==> config.mk <==
export PLATFORM = ihp-sg13g2
export DESIGN_NAME = reg_scoreboard
export DESIGN_NICKNAME = d
export VERILOG_FILES = /design/src/rtl/reg_scoreboard.sv
export SDC_FILE = /design/constraint.sdc
export NUM_CORES = 1
export LEC_CHECK = 0
export ABC_AREA = 1
export CAP_MARGIN = 20
export CORE_ASPECT_RATIO = 0.9
export CORE_UTILIZATION = 32
export CTS_CLUSTER_SIZE = 7
export DETAILED_ROUTE_END_ITERATION = 6
export DONT_BUFFER_PORTS = 1
export PLACE_DENSITY_LB_ADDON = 0.15
export SLEW_MARGIN = 20
export SYNTH_ARGS = -nofsm -noshare
export SYNTH_HDL_FRONTEND = slang
export SYNTH_SLANG_ARGS = --single-unit
export TNS_END_PERCENT = 100
==> constraint.sdc <==
create_clock -name clk -period 2.2 [get_ports clk]
set_input_delay 0.22 -clock clk [delete_from_list [all_inputs] [get_ports clk]]
set_output_delay 0.22 -clock clk [all_outputs]
set_load 0.05 [all_outputs]
==> src/rtl/reg_scoreboard.sv <==
`default_nettype none
// ============================================================================
// Module      : reg_scoreboard
// Description : Per-register pending-write scoreboard for a 4-stage pipeline
//               (fetch, rf_read, execute, writeback). Counts in-flight writes
//               to each of 8 registers, releases them on retire or flush, and
//               stalls rf_read when a source register has a producer in
//               flight that the writeback forwarding path cannot cover.
// Revision    : 1.0 - initial release
// ============================================================================
module reg_scoreboard (
    input  logic        clk,
    input  logic        reset,
    input  logic        i_issue_valid,
    input  logic [15:0] i_issue_ir,
    input  logic        i_retire_valid,
    input  logic [15:0] i_retire_ir,
    input  logic        i_flush_valid,
    input  logic [15:0] i_flush_ir,
    input  logic [15:0] i_rf_ir,
    output logic        o_stall,
    output logic [7:0]  o_busy_mask,
    output logic [2:0]  o_inflight,
    output logic        o_error
);

    // ------------------------------------------------------------------------
    // Opcode encodings
    // ------------------------------------------------------------------------
    localparam logic [3:0] c_OP_MV   = 4'h0;
    localparam logic [3:0] c_OP_ADD  = 4'h1;
    localparam logic [3:0] c_OP_SUB  = 4'h2;
    localparam logic [3:0] c_OP_CMP  = 4'h3;
    localparam logic [3:0] c_OP_LD   = 4'h4;
    localparam logic [3:0] c_OP_ST   = 4'h5;
    localparam logic [3:0] c_OP_MVHI = 4'h6;
    localparam logic [3:0] c_OP_J    = 4'h8;
    localparam logic [3:0] c_OP_JZ   = 4'h9;
    localparam logic [3:0] c_OP_JN   = 4'hA;
    localparam logic [3:0] c_OP_CALL = 4'hC;

    localparam int         c_NUM_REGS = 8;

    // ------------------------------------------------------------------------
    // Decode helpers
    // ------------------------------------------------------------------------

    // True when the opcode writes its Rx field.
    function automatic logic f_is_writer(input logic [3:0] op);
        logic v_wr;
        case (op)
            c_OP_MV, c_OP_ADD, c_OP_SUB, c_OP_LD, c_OP_MVHI: v_wr = 1'b1;
            default:                                         v_wr = 1'b0;
        endcase
        return v_wr;
    endfunction

    // One-hot register select.
    function automatic logic [7:0] f_onehot(input logic [2:0] idx);
        logic [7:0] v_oh;
        v_oh      = 8'h00;
        v_oh[idx] = 1'b1;
        return v_oh;
    endfunction

    // Set of registers read by an instruction, as a bit mask.
    function automatic logic [7:0] f_src_mask(
        input logic [3:0] op,
        input logic       imm,
        input logic [2:0] rx,
        input logic [2:0] ry
    );
        logic [7:0] v_m;
        v_m = 8'h00;
        case (op)
            c_OP_MV: begin
                if (!imm) v_m = f_onehot(ry);
            end
            c_OP_ADD, c_OP_SUB, c_OP_CMP: begin
                v_m = f_onehot(rx);
                if (!imm) v_m = v_m | f_onehot(ry);
            end
            c_OP_LD: begin
                v_m = f_onehot(ry);
            end
            c_OP_ST: begin
                v_m = f_onehot(rx) | f_onehot(ry);
            end
            c_OP_MVHI: begin
                v_m = f_onehot(rx);
            end
            c_OP_J, c_OP_JZ, c_OP_JN, c_OP_CALL: begin
                if (!imm) v_m = f_onehot(rx);
            end
            default: begin
                v_m = 8'h00;
            end
        endcase
        return v_m;
    endfunction

    // ------------------------------------------------------------------------
    // Field extraction
    // ------------------------------------------------------------------------
    logic [3:0] w_iss_op;
    logic [2:0] w_iss_rx;
    logic [3:0] w_ret_op;
    logic [2:0] w_ret_rx;
    logic [3:0] w_flu_op;
    logic [2:0] w_flu_rx;
    logic [3:0] w_rf_op;
    logic       w_rf_imm;
    logic [2:0] w_rf_rx;
    logic [2:0] w_rf_ry;

    assign w_iss_op = i_issue_ir[3:0];
    assign w_iss_rx = i_issue_ir[7:5];
    assign w_ret_op = i_retire_ir[3:0];
    assign w_ret_rx = i_retire_ir[7:5];
    assign w_flu_op = i_flush_ir[3:0];
    assign w_flu_rx = i_flush_ir[7:5];
    assign w_rf_op  = i_rf_ir[3:0];
    assign w_rf_imm = i_rf_ir[4];
    assign w_rf_rx  = i_rf_ir[7:5];
    assign w_rf_ry  = i_rf_ir[10:8];

    // Fields that play no part in scoreboarding.
    logic w_unused;
    assign w_unused = &{1'b0, i_issue_ir[15:8], i_issue_ir[4],
                        i_retire_ir[15:8], i_retire_ir[4],
                        i_flush_ir[15:8], i_flush_ir[4], i_rf_ir[15:11]};

    // ------------------------------------------------------------------------
    // Per-register increment / decrement requests
    // ------------------------------------------------------------------------
    logic [7:0] w_inc;
    logic [7:0] w_dec_ret;
    logic [7:0] w_dec_flu;
    logic [7:0] w_src;

    assign w_inc     = (i_issue_valid  && f_is_writer(w_iss_op)) ? f_onehot(w_iss_rx) : 8'h00;
    assign w_dec_ret = (i_retire_valid && f_is_writer(w_ret_op)) ? f_onehot(w_ret_rx) : 8'h00;
    assign w_dec_flu = (i_flush_valid  && f_is_writer(w_flu_op)) ? f_onehot(w_flu_rx) : 8'h00;
    assign w_src     = f_src_mask(w_rf_op, w_rf_imm, w_rf_rx, w_rf_ry);

    // ------------------------------------------------------------------------
    // Counter state and per-register next-value logic
    // ------------------------------------------------------------------------
    logic [7:0][1:0] r_count;
    logic [7:0][1:0] w_next;
    logic [7:0]      w_ovf;
    logic [7:0]      w_unf;
    logic [7:0]      w_busy_now;
    logic [7:0]      w_busy_next;

    for (genvar g = 0; g < c_NUM_REGS; g++) begin : g_reg
        logic [2:0] w_up;
        logic [2:0] w_dn;
        logic [1:0] w_diff;

        // count + inc spans 0..4 and dec spans 0..2, so 3 bits cover both.
        assign w_up   = {1'b0, r_count[g]} + {2'b00, w_inc[g]};
        assign w_dn   = {2'b00, w_dec_ret[g]} + {2'b00, w_dec_flu[g]};
        // Modulo-4 difference is exact whenever neither bound is crossed.
        assign w_diff = w_up[1:0] - w_dn[1:0];

        assign w_ovf[g]  = (w_up > (w_dn + 3'd3));
        assign w_unf[g]  = (w_up < w_dn);
        assign w_next[g] = w_ovf[g] ? r_count[g] :
                           (w_unf[g] ? 2'd0 : w_diff);

        assign w_busy_next[g] = (w_next[g] != 2'd0);

        // A lone producer retiring this cycle is forwardable from writeback;
        // a flush offers no such path.
        assign w_busy_now[g] = (r_count[g] != 2'd0) &&
                               !((r_count[g] == 2'd1) && w_dec_ret[g]);
    end

    // ------------------------------------------------------------------------
    // Pending-write total for the next state
    // ------------------------------------------------------------------------
    logic [4:0] w_sum;
    logic [2:0] w_inflight_next;

    // Add up all next-state counters.
    always_comb begin
        w_sum = 5'd0;
        for (int i = 0; i < c_NUM_REGS; i++) begin
            w_sum = w_sum + {3'b000, w_next[i]};
        end
    end

    // Pipeline depth keeps the total at or below 6; clamp anyway so the
    // output never wraps if misused.
    assign w_inflight_next = (w_sum > 5'd7) ? 3'd7 : w_sum[2:0];

    // ------------------------------------------------------------------------
    // State registers
    // ------------------------------------------------------------------------
    logic [7:0] r_busy_mask;
    logic [2:0] r_inflight;
    logic       r_error;

    // Counters, registered summaries and sticky error; reset dominates.
    always_ff @(posedge clk) begin
        if (!reset) begin
            r_count     <= '0;
            r_busy_mask <= 8'h00;
            r_inflight  <= 3'd0;
            r_error     <= 1'b0;
        end else begin
            r_count     <= w_next;
            r_busy_mask <= w_busy_next;
            r_inflight  <= w_inflight_next;
            if (|(w_ovf | w_unf)) begin
                r_error <= 1'b1;
            end
        end
    end

    // ------------------------------------------------------------------------
    // Outputs
    // ------------------------------------------------------------------------
    assign o_stall     = |(w_src & w_busy_now);
    assign o_busy_mask = r_busy_mask;
    assign o_inflight  = r_inflight;
    assign o_error     = r_error;

endmodule
`default_nettype wire

# Word level (Yosys, flattened, before mapping)
# Cells that the tools add are included.
# classes
add_sub_neg,39
order_cmp,27
eq_ne,30
muxes,37
n_bitwise,3
reduce_logical,59
# op_table
operator,count
2-to-1 mux 8 bit,6
case mux 8 bit (6 select lines),1
"equality test 4 x 3 -> 1 bit, second input constant",9
2-to-1 mux 2 bit,16
nonzero test 2 bit,16
adder 2 x 1 -> 3 bit,8
"adder 2 x 2 -> 3 bit, second input constant",8
greater-than comparator 3 bit,8
logical AND 1 bit,24
< comparator 3 x 2 -> 1 bit,8
adder 5 x 2 -> 5 bit,4
"equality test 4 x 2 -> 1 bit, second input constant",5
"< comparator 3 x 4 -> 1 bit, second input constant",5
adder 1 x 1 -> 2 bit,8
"equality test 2 x 1 -> 1 bit, second input constant",8
"equality test 4 x 1 -> 1 bit, second input constant",4
"equality test 4 bit, second input constant",4
zero test 4 bit,4
bitwise OR 8 bit,2
OR reduction 8 bit,2
subtractor 2 bit,8
demux 1 bit (select 3 bit),5
">= comparator 3 x 1 -> 1 bit, second input constant",5
OR reduction 5 bit,3
10 further kinds,24
# word_totals
register_bits,28
inputBits,69
out_inout_bits,13
word_cells,206

# Depth between registers and ports, before layout
# Gate-level depths: netlist of the first run.
# logic_depth
word_depth,18
mapped_depth,28
ltp_nobuf,28

# Least setup slack after synthesis of the first run
# No wires, ideal clock.
# synth_timing
path_kind,in2reg
startpoint,in i_issue_ir[3]
endpoint,reg r_inflight[0] (netlist: o_inflight[0])
arrival_time_ns,2.013
slack_ns,0.069
stages,18
n_path_buf,1
cell_sequence,nand2b_2 > nor3_2 > buf_8 > nand3_1 > nor2b_1 > nor2_2 > a21o_2 > xnor2_1 > xor2_1 > xnor2_1 > nand3_1 > nand3_1 > nand2_1 > a21oi_2 > nor2b_2 > nand2_2 > nor2b_2 > nor2b_2
# synth_via
elab_chain_len,18
elab_cells_between_ends,66
classes_between,add/sub: 23; order compare: 17; eq/ne: 4; mux: 19; reduce/logical: 3
# synth_lines
element,line_no,rtl
start: declaration,15,"input logic [15:0] i_issue_ir,"
equality test 4 x 1 -> 1 bit (tied with other cells),51,case (op)
OR reduction 5 bit *,51,
2-to-1 mux 1 bit *,51,
logical AND 1 bit *,141,assign w_inc = (i_issue_valid && f_is_writer(w_iss_op)) ? f_onehot(w_iss_rx) : 8'h00;
2-to-1 mux 8 bit *,141,
adder 2 x 1 -> 3 bit,162,"assign w_up = {1'b0, r_count[g]} + {2'b00, w_inc[g]};"
< comparator 3 x 2 -> 1 bit or subtractor 2 bit (tied branches),"168, 165",
2-to-1 mux 2 bit,170,(w_unf[g] ? 2'd0 : w_diff);
2-to-1 mux 2 bit,169,assign w_next[g] = w_ovf[g] ? r_count[g] :
adder 2 x 2 -> 3 bit,190,"w_sum = w_sum + {3'b000, w_next[i]};"
adder 3 x 2 -> 4 bit,190,
adder 4 x 2 -> 5 bit,190,
adder 5 x 2 -> 5 bit (3 in a row),190,
adder 5 x 2 -> 5 bit *,190,
greater-than comparator 5 x 3 -> 1 bit,196,assign w_inflight_next = (w_sum > 5'd7) ? 3'd7 : w_sum[2:0];
2-to-1 mux 3 bit *,196,
end signal: assignment,215,r_inflight <= w_inflight_next;
end: declaration,202,logic [2:0] r_inflight;
# Mark *: on every way between the ends. The rest lies on a longest branch, timed or not.
# A chain may end at the register's enable or synchronous reset.

# Worst setup path in the final report of the first run
# layout_timing
startpoint,in i_issue_ir[3]
endpoint,reg r_inflight[1] (netlist: o_inflight[1])
# Same word-level chain as after synthesis.

==> metrics.txt, run 1 <==
sequential share of the synthesized area=24.1%; final setup violating endpoints=3; Hold Crit Depth=1; Final WS setup=-0.0701 ns; Yosys top cell area share=24.1%; grt Metal3 use=about a tenth; final instance area=7290 um^2; FMAX=approximately 440 MHz; # Taps=0; most common cell in the netlist=nand2_1; worst-margin pin slew=0.233 ns; I/O Pins=82; clock skew=approximately 0.0022 ns; VDD IR max=5280 uV; First-pass DRT Iterations=5; Clock Root Buffer=buf_8; failing checks=setup timing; Most used DFF post-synth=dfrbpq_1; placed wire-length estimate=between 10 and 15 mm; Starting Density=between 30% and 40%; total grt overflow=0; CTS tree=done; clock slew at the register clock pins of the worst setup and hold paths=0.03 ns; Worst R2R Path Depth=16; R2R Setup Slk=~0.18 ns; Max FO, Critical Path=4; Row Count=33; Placer Congestion=0.458; initial DRC count=about 180; Final Max Tran Viols=0; Syn Std Cell Area=between 5000 and 6000 um^2; Diodes inserted=0; drt wl/cell=around 19 um; Mapped Cells=521; most frequent cells after synthesis=nand2_1 (115), inv_1 (72), nand3_1 (58); Synth cell types=32; Final min period=approximately 2.3 ns; max-fanout violation count=0; initial antenna violation count=0; share of cells above drive strength 1=approximately 15%; Hold Crit Class=input port to register; Fin. Hold Viols=0; Vias per Instance=between 5 and 6; via count=~3600; clk sinks=28; Die Span X=between 150 and 200 um; synth top area cells=dfrbpq_1 (24%), nand2_1 (15%), nand3_1 (9.2%), inv_1 (6.9%), xnor2_1 (6.1%); hold buffers post-CTS=0; vias in the first global route=about 3600; Area after DPL=a little under 7000 um^2; Ys Warns=1; chip height=162 um; unrepaired setup endpoints after global routing=yes; post-synthesis register bit count=28; kind of critical path=input port to register; leakage=roughly 660 nW; CTS H-tree lvls=2; synthesized area per cell=around 11 um^2; Hold Crit Endpoint=o_inflight[1]$_SDFF_PN0_; reg2reg start=r_count[8]$_SDFF_PN0_; leading area contributor after synthesis=dfrbpq_1; fin crit share=103%; nets@finish=about 780; Routed Antenna Nets=0; die footprint=roughly 28000 um^2; CP Data Required Time=around 2.2 ns; CP startpoint=i_issue_ir[3]; crit path DAT=about 2.3 ns; Port-buffer cells=0; outcome=finished, violations left; RR Endpoint=o_inflight[1]$_SDFF_PN0_; Relative slew margins=90.7%; min-delay src=reset; GR Layer Usage Metal2=between 10% and 20%; busiest grt layer=Metal2; Core Area=approximately 17000 um^2; CP Launch Type=input port; Hold WS=roughly 0.17 ns; global-route wire length before repair=21.5 mm; Syn-to-layout area delta=28.0%; MaxCap Viol Count=0; GRT Total Usage=~6.5%; Clk Latency, worst-skew pair=about 0.14 ns; Metal4 Usage GRT=0.0964%; Num CTS Buffers=5; CTS max path bufs=2; CP Capture Type=register; Total Wirelength=~13 mm; Pwr per Cell Area=about 170 nW/um^2; DRC=0; pin count of the biggest net entering global routing=9
==> through the flow <==
stage | utilization (%) | std cells | setup WS, ns | TNS [ns] | power, mW
3_3_place_gp | 39.0 | 671 | -0.138 | -0.366 | 0.969
4_1_cts | 41.1 | 699 | -0.000197 | -0.000197 | 1.28
2_1_floorplan | - | 548 | 0.0692 | 0 | 0.912
3_5_place_dp | 39.0 | 671 | -0.219 | -0.608 | 0.975
5_1_grt | 41.7 | 704 | -0.306 | -0.904 | 1.34
6_report | 41.7 | 704 | -0.0701 | -0.169 | 1.27
==> logic make-up after synthesis <==
group / share of synthesized area (%)
AO/OA/AOI/OAI: 9.36
XOR/XNOR: 7.65
buffers and inverters: 8.47
flip-flops: 24.1
other: 0.127
AND/OR/NAND/NOR: 50.3
==> how the worst max path moves through the flow <==
stage / endpoint / slack (ns)
2_1_floorplan: o_inflight[0]$_SDFF_PN0_ / 0.07
3_3_place_gp: o_inflight[1]$_SDFF_PN0_ / -0.14
3_5_place_dp: o_inflight[1]$_SDFF_PN0_ / -0.22
4_1_cts: o_inflight[1]$_SDFF_PN0_ / -0.0002
5_1_grt: o_inflight[1]$_SDFF_PN0_ / -0.31
6_report: o_inflight[1]$_SDFF_PN0_ / -0.07
==> metal layers <==
metal   up-vias  routed length, um
Metal1     2020                  -
Metal2     1537               7570
Metal3       88               5090
Metal4        0                462
Metal5        -                  0
==> report_power, final <==
part           total [mW]  internal [mW]  switching (mW)
Clock               0.294          0.168           0.125
Combinational       0.229         0.0995           0.129
Sequential          0.752          0.718          0.0338
Total                1.27          0.986           0.288
==> worst max-delay path: stages <==
cell and delay, ns:
nand2b_2 0.11, nor3_2 0.14, buf_2 0.12, buf_2 0.07, nand3_1 0.07, nand2_1 0.06
nand2_2 0.06, xnor2_1 0.11, buf_2 0.10, nor2_2 0.05, nand2b_2 0.10, nand2_2 0.07
xor2_1 0.16, xnor2_1 0.15, nand3_1 0.19, nand3_1 0.10, nand3_1 0.12, nand2_2 0.07
xnor2_1 0.09, nor2b_2 0.12, nor2b_2 0.03
==> timing repair <==
action                                  CTS  global route
resized for setup                        18            16
setup buffers                            23             8
endpoints found under the setup margin    3             5
pin swaps                                31            18
hold endpoints to repair                  0             0
==> cells in the final DEF (no fill, tap or decap), drive strengths merged <==
| cell | n |
|---|---|
| and3 | 1 |
| nor4 | 3 |
| nand4 | 14 |
| o21ai | 20 |
| nand2 | 134 |
| a22oi | 2 |
| nor2 | 62 |
| a21oi | 30 |
| or2 | 3 |
| nor3 | 6 |
| tiehi | 28 |
| buf | 162 |
| a221oi | 1 |
| nand2b | 20 |
| dfrbpq | 28 |
| inv | 74 |
| a21o | 2 |
| nor2b | 22 |
| and2 | 1 |
| nand3b | 3 |
| nand3 | 58 |
| xor2 | 6 |
| xnor2 | 24 |
==> registers in the layout (all words and copies together) (netlist names) <==
name	cells
o_busy_mask	8
o_error	1
o_inflight	3
r_count	16
==> final cells by class <==
cell class / count / area, um^2
Fill cell: 1174 / 10200
Multi-Input combinational cell: 412 / 3950
Sequential cell: 28 / 1370
Timing Repair Buffer: 157 / 1240
Inverter: 74 / 406
Tie cell: 28 / 203
Clock buffer: 5 / 118
No activity file was read; power rests on OpenSTA's default activity.
==> run 2: changes to the inputs <==
Settings changed: CELL_PAD_IN_SITES_DETAIL_PLACEMENT set to 1, CELL_PAD_IN_SITES_GLOBAL_PLACEMENT set to 1.
==> metrics.txt, run 2 (synthesized netlist as in run 1, its figures left out) <==
outcome=finished, violations left; failing checks=setup timing; pin count of the biggest net entering global routing=9; initial antenna violation count=0; Clock Root Buffer=buf_8; First-pass DRT Iterations=4; Core Area=around 17000 um^2; VDD IR max=roughly 6900 uV; unrepaired setup endpoints after global routing=yes; kind of critical path=input port to register; filler cell count=about 1400; final core utilization=a little over two fifths; Port-buffer cells=0; Hold Crit Depth=1; leakage=approximately 580 nW; via count=approximately 3700; MaxCap Viol Count=0; setup_tns=-0.360 ns; Final WS setup=-0.101 ns; Clk Latency, worst-skew pair=around 0.15 ns; CTS H-tree lvls=2; max reg flops=16; dpl ws=-0.318 ns; RR Endpoint=o_error$_SDFFE_PN0P_; Starting Density=between 30% and 40%; FMAX=roughly 430 MHz; CTS tree=done; Num CTS Buffers=5; Hold WS=~0.17 ns; Vias per Instance=roughly 5; Final min period=approximately 2.3 ns; switching portion of total power=a little under a quarter; DRC=0; Top reg by flops=r_count; Diodes inserted=0; Syn-to-layout area delta=28.6%; global-route wire length before repair=~24 mm; Max FO, Critical Path=4; GRT Total Usage=around 7.3%; CP most frequent cell=nand2_1; nets@finish=788; sequential share of power=roughly three fifths; die footprint=about 28000 um^2; most common cell after layout, fill and taps aside=buf_1; fin crit share=105%; total grt overflow=0; Final Max Tran Viols=0; worst-margin pin slew=roughly 0.24 ns; clock skew=just over 0.004 ns; max-fanout violation count=0; initial DRC count=roughly 130; final setup violating endpoints=4; placed wire-length estimate=roughly 13 mm; CP Data Required Time=2.23 ns; combinational power share=18.4%; CTS max path bufs=2; clk sinks=28; chip height=about 160 um; reg2reg start=r_count[2]$_SDFF_PN0_; crit-path max cell delay=about 0.17 ns; Relative slew margins=just over 90%; crit path DAT=2.33 ns; Row Count=33; Hold Crit Class=input port to register; Hold Crit Endpoint=o_inflight[1]$_SDFF_PN0_; CP Capture Type=register; Total Wirelength=roughly 15 mm; CP Launch Type=input port; Worst path slowest cell=nor3_2; Fin. Hold Viols=0; # Taps=0; drt wl/cell=21.2 um; clock network power share=~23%; clock slew at the register clock pins of the worst setup and hold paths=0.03 ns; share of cells above drive strength 1=between 10% and 20%; Routed Antenna Nets=0; vias in the first global route=3872; Placer Congestion=0.456; min-delay src=reset; Pwr per Cell Area=~180 nW/um^2; Die Span X=176 um; Worst R2R Path Depth=19; P_int=a little under 1 mW; hold buffers post-CTS=0; commonest non-fill, non-tap cells in the layout=buf_1 (157), nand2_1 (108), inv_1 (72); I/O Pins=between 80 and 90; R2R Setup Slk=between 0.1 and 0.15 ns; Sw Pwr=~300 uW
## run 2: cell types whose count changed in the layout (fill, tap and decap cells not counted), moves of 2 or more
cell     change
nor2_1       +3
nor2_2       -3
a21oi_2      -2
nand2_2      -5
a21oi_1      +2
buf_1       +14
nor2b_1      +3
nand2_1      +5
nor2b_2      -3
## run 2: area by class of cell
type	count	area, um^2	area share [%]
clock buffers	5	118	1.61
inverters	74	406	5.55
multi-input cells	412	3920	53.5
flip-flops and latches	28	1370	18.7
tie cells	28	203	2.77
repair buffers	170	1310	17.9
## run 2: worst max-delay path by stage
| stage | slack [ns] | from | to |
|---|---|---|---|
| floorplan | 0.07 | i_issue_ir[3] | o_inflight[0]$_SDFF_PN0_ |
| global placement | -0.16 | i_retire_ir[3] | o_inflight[0]$_SDFF_PN0_ |
| detailed placement | -0.32 | i_retire_ir[3] | o_inflight[1]$_SDFF_PN0_ |
| CTS | -0.06 | i_retire_ir[3] | o_inflight[1]$_SDFF_PN0_ |
| global route | -0.36 | i_issue_ir[3] | o_inflight[2]$_SDFF_PN0_ |
| finish | -0.10 | i_retire_ir[3] | o_inflight[0]$_SDFF_PN0_ |
## run 2: power groups by stage
stage               registers [mW]  clock network, mW  logic [mW]
finish                       0.753              0.296       0.237
global route                 0.755              0.321       0.267
CTS                          0.754              0.304       0.235
detailed placement           0.761                  0       0.222
global placement             0.760                  0       0.212
floorplan                    0.756                  0       0.156
## run 2: repair_timing
action	in CTS	in global routing
pin swaps	21	21
setup endpoints to repair	3	6
setup buffers	35	4
resized for setup	16	6
## run 2: through the flow
step / cells / instance area, um^2 / power (mW)
after global routing: 717 / 7330 / 1.34
after floorplan: 548 / 5890 / 0.912
after detailed placement: 678 / 6870 / 0.982
after CTS: 718 / 7310 / 1.29
final: 717 / 7330 / 1.29
after global placement: 678 / 6870 / 0.972
## run 2: worst max-delay path, delay by kind of cell
family	cells	cell delay, ns
AOI/OAI and AO/OA	1	0.13
xor gates and xnor gates	1	0.14
buffers and inverters	3	0.30
and+or+nand+nor	20	1.53
## run 2: per-layer routing
layer,GRT usage (%),vias to the layer above,routed length [um]
Metal1,-,2045,-
Metal2,20.9,1574,9480
Metal3,9.82,40,5560
Metal4,0,0,136
Metal5,0,-,0
==> run 3: changes to the inputs <==
Settings changed: ABC_AREA 1 to unset, CTS_BUF_LIST set to sg13g2_buf_8.
==> metrics.txt, run 3 <==
P_int=about 950 uW; commonest non-fill, non-tap cells in the layout=buf_1 (196), o21ai_1 (57), nor2_1 (55); fin crit share=112%; Final Max Tran Viols=0; routed wl Metal4=about 720 um; Hold WS=roughly 0.16 ns; wl on Metal2=between 10 and 15 mm; clk sinks=28; FMAX=406 MHz; VDD IR max=about 1300 uV; reg2reg start=r_count[9]$_SDFF_PN0_; Fin. Hold Viols=0; placed insts=682; total grt overflow=0; CTS tree=done; vias in the first global route=between 4000 and 5000; Row Count=35; global-route wire length before repair=slightly above 30 mm; Hold Crit Class=input port to register; die footprint=31100 um^2; most frequent cells after synthesis=nor2_1 (58), o21ai_1 (57), a21oi_1 (46); Total Wirelength=between 15 and 20 mm; chip height=around 170 um; First-pass DRT Iterations=4; Worst path slowest cell=or4_1; Top Layer Used=Metal5; max reg flops=16; Clock Root Buffer=buf_8; CTS H-tree lvls=2; clock skew=between 0.008 and 0.009 ns; max-fanout violation count=0; sequential share of the synthesized area=21.5%; Pwr per Cell Area=147 nW/um^2; share of cells above drive strength 1=between 10% and 20%; overall power=between 1 and 1.5 mW; R2R Setup Slk=around 0.050 ns; Die Span X=roughly 180 um; Starting Density=about a third; Final min period=between 2 and 2.5 ns; clock slew at the register clock pins of the worst setup and hold paths=roughly 0.030 ns; Mapped Cells=between 500 and 600; leading area contributor after synthesis=dfrbpq_1; failing checks=setup timing; Syn-to-layout area delta=28.2%; CP most frequent cell=buf_2; kind of critical path=input port to register; Diodes inserted=0; Most used DFF post-synth=dfrbpq_1; worst-margin pin slew=0.289 ns; CP cell instances=o21ai_1, buf_2, and4_2, buf_2, xnor2_1, a21oi_2, buf_2, nand4_1, o21ai_1, a21o_1, and4_2, nor3_1, or4_1, nor4_2, nor4_2; crit path buf inv count=3; Vias per Instance=roughly 6.1; Syn Std Cell Area=about 6400 um^2; Synth cell types=35; initial DRC count=between 200 and 250; Num CTS Buffers=5; outcome=finished, violations left; synthesized area per cell=between 10 and 15 um^2; nets@finish=about 800; Sw Pwr=254 uW; crit path DAT=2.50 ns; Relative slew margins=between 80% and 90%; Port-buffer cells=0; via count=4534; drt wl/cell=around 26 um; placed wire-length estimate=between 15 and 20 mm; fin cells=approximately 750; hold buffers post-CTS=0; initial antenna violation count=0; sequential share of power=between 50% and 60%; switching portion of total power=a little over a fifth; GRT Total Usage=8.49%; I/O Pins=a little over 80; Ys Warns=1; Top reg by flops=r_count; CTS max path bufs=2; Final WS setup=-0.264 ns; min-delay src=reset; Worst R2R Path Depth=13; CP Launch Type=input port; most common cell after layout, fill and taps aside=buf_1; CP Capture Type=register; Max FO, Critical Path=8; Hold Crit Endpoint=r_count[12]$_SDFF_PN0_; leakage=666 nW; final setup violating endpoints=3; unrepaired setup endpoints after global routing=yes; synth top area cells=dfrbpq_1 (21%), o21ai_1 (8.1%), nor2_1 (6.6%), a21oi_1 (6.5%), and4_1 (5.7%); RR Endpoint=o_inflight[1]$_SDFF_PN0_; Clk Latency, worst-skew pair=0.16 ns; combinational power share=14.5%; most common cell in the netlist=nor2_1; Hold Crit Depth=1; DRC=0; crit-path max cell delay=between 0.2 and 0.3 ns; clock network power share=~26%; delay-heaviest family, CP=simple AND/OR/NAND/NOR gates; post-synthesis register bit count=28; pin count of the biggest net entering global routing=17; Core Area=just under 20000 um^2; CP Data Required Time=around 2.2 ns; Metal3 Wirelength=~8 mm; MaxCap Viol Count=0; Placer Congestion=slightly above 0.5; # Taps=0; Routed Antenna Nets=0; Yosys top cell area share=21.5%
==> run 3: cell types whose count changed after synthesis, sizes merged, moves of 12 or more <==
| cell | before | now |
|---|---|---|
| nand2 | 134 | 28 |
| inv | 74 | 17 |
| buf | 6 | 59 |
| nand3 | 58 | 18 |
| o21ai | 20 | 57 |
| and4 | 0 | 26 |
| and2 | 1 | 26 |
| a22oi | 2 | 25 |
| nand2b | 20 | 3 |
| a21oi | 30 | 46 |
| nor3 | 6 | 18 |
==> run 3: logic make-up (layout without fill, tap and decap cells) <==
kind of cell,Yosys count,count (layout),share of synthesized area (%)
multiplexers,9,9,2.56
other,1,28,0.114
buffers and inverters,76,261,9.50
AO/OA/AOI/OAI,151,151,23.8
AND/OR/NAND/NOR,243,243,36.3
flip-flops,28,28,21.5
XOR/XNOR,27,27,6.14
==> run 3: cell type report <==
class / instances / area, um^2
Fill cell: 1548 / 11400
Multi-Input combinational cell: 430 / 4510
Timing Repair Buffer: 239 / 1890
Sequential cell: 28 / 1370
Tie cell: 28 / 203
Clock buffer: 5 / 118
Inverter: 17 / 94.3
==> run 3: layer usage <==
layer,up-vias,GRT usage (%)
Metal1,2340,-
Metal5,-,0
Metal3,113,12.9
Metal4,3,0.159
Metal2,2078,21.9
==> run 3: power groups by stage <==
| stage | Sequential, mW | Combinational (mW) | Clock, mW |
|---|---|---|---|
| global placement | 0.723 | 0.150 | 0 |
| finish | 0.715 | 0.174 | 0.310 |
| detailed placement | 0.723 | 0.157 | 0 |
| CTS | 0.715 | 0.164 | 0.324 |
| floorplan | 0.720 | 0.111 | 0 |
| global route | 0.715 | 0.194 | 0.346 |
==> run 3: timing repair <==
| item | CTS | global route |
|---|---|---|
| setup endpoints to repair | 3 | 4 |
| gates resized for setup | 18 | 12 |
| setup buffers | 38 | 28 |
| pin swaps | 40 | 24 |
==> run 3: worst max path at each step <==
stage / start / end / slack (ns) / cells after the start
2_1_floorplan: i_flush_ir[1] / o_inflight[1]$_SDFF_PN0_ / -0.03 / 14
3_3_place_gp: i_flush_ir[1] / o_inflight[1]$_SDFF_PN0_ / -0.23 / 15
3_5_place_dp: i_issue_ir[1] / o_inflight[1]$_SDFF_PN0_ / -0.34 / 13
4_1_cts: i_issue_ir[2] / o_inflight[0]$_SDFF_PN0_ / -0.03 / 14
5_1_grt: i_issue_ir[1] / o_inflight[1]$_SDFF_PN0_ / -0.44 / 16
6_report: i_issue_ir[1] / o_inflight[1]$_SDFF_PN0_ / -0.26 / 15
==> run 3: metrics by stage <==
stage | utilization (%) | setup WS, ns | instance area [um^2] | TNS (ns)
2_1_floorplan | - | -0.0306 | 6630 | -0.0664
3_3_place_gp | 38.3 | -0.234 | 7510 | -0.645
3_5_place_dp | 38.3 | -0.344 | 7510 | -1.00
4_1_cts | 40.6 | -0.0339 | 7970 | -0.0822
5_1_grt | 41.7 | -0.437 | 8180 | -1.27
6_report | 41.7 | -0.264 | 8180 | -0.734
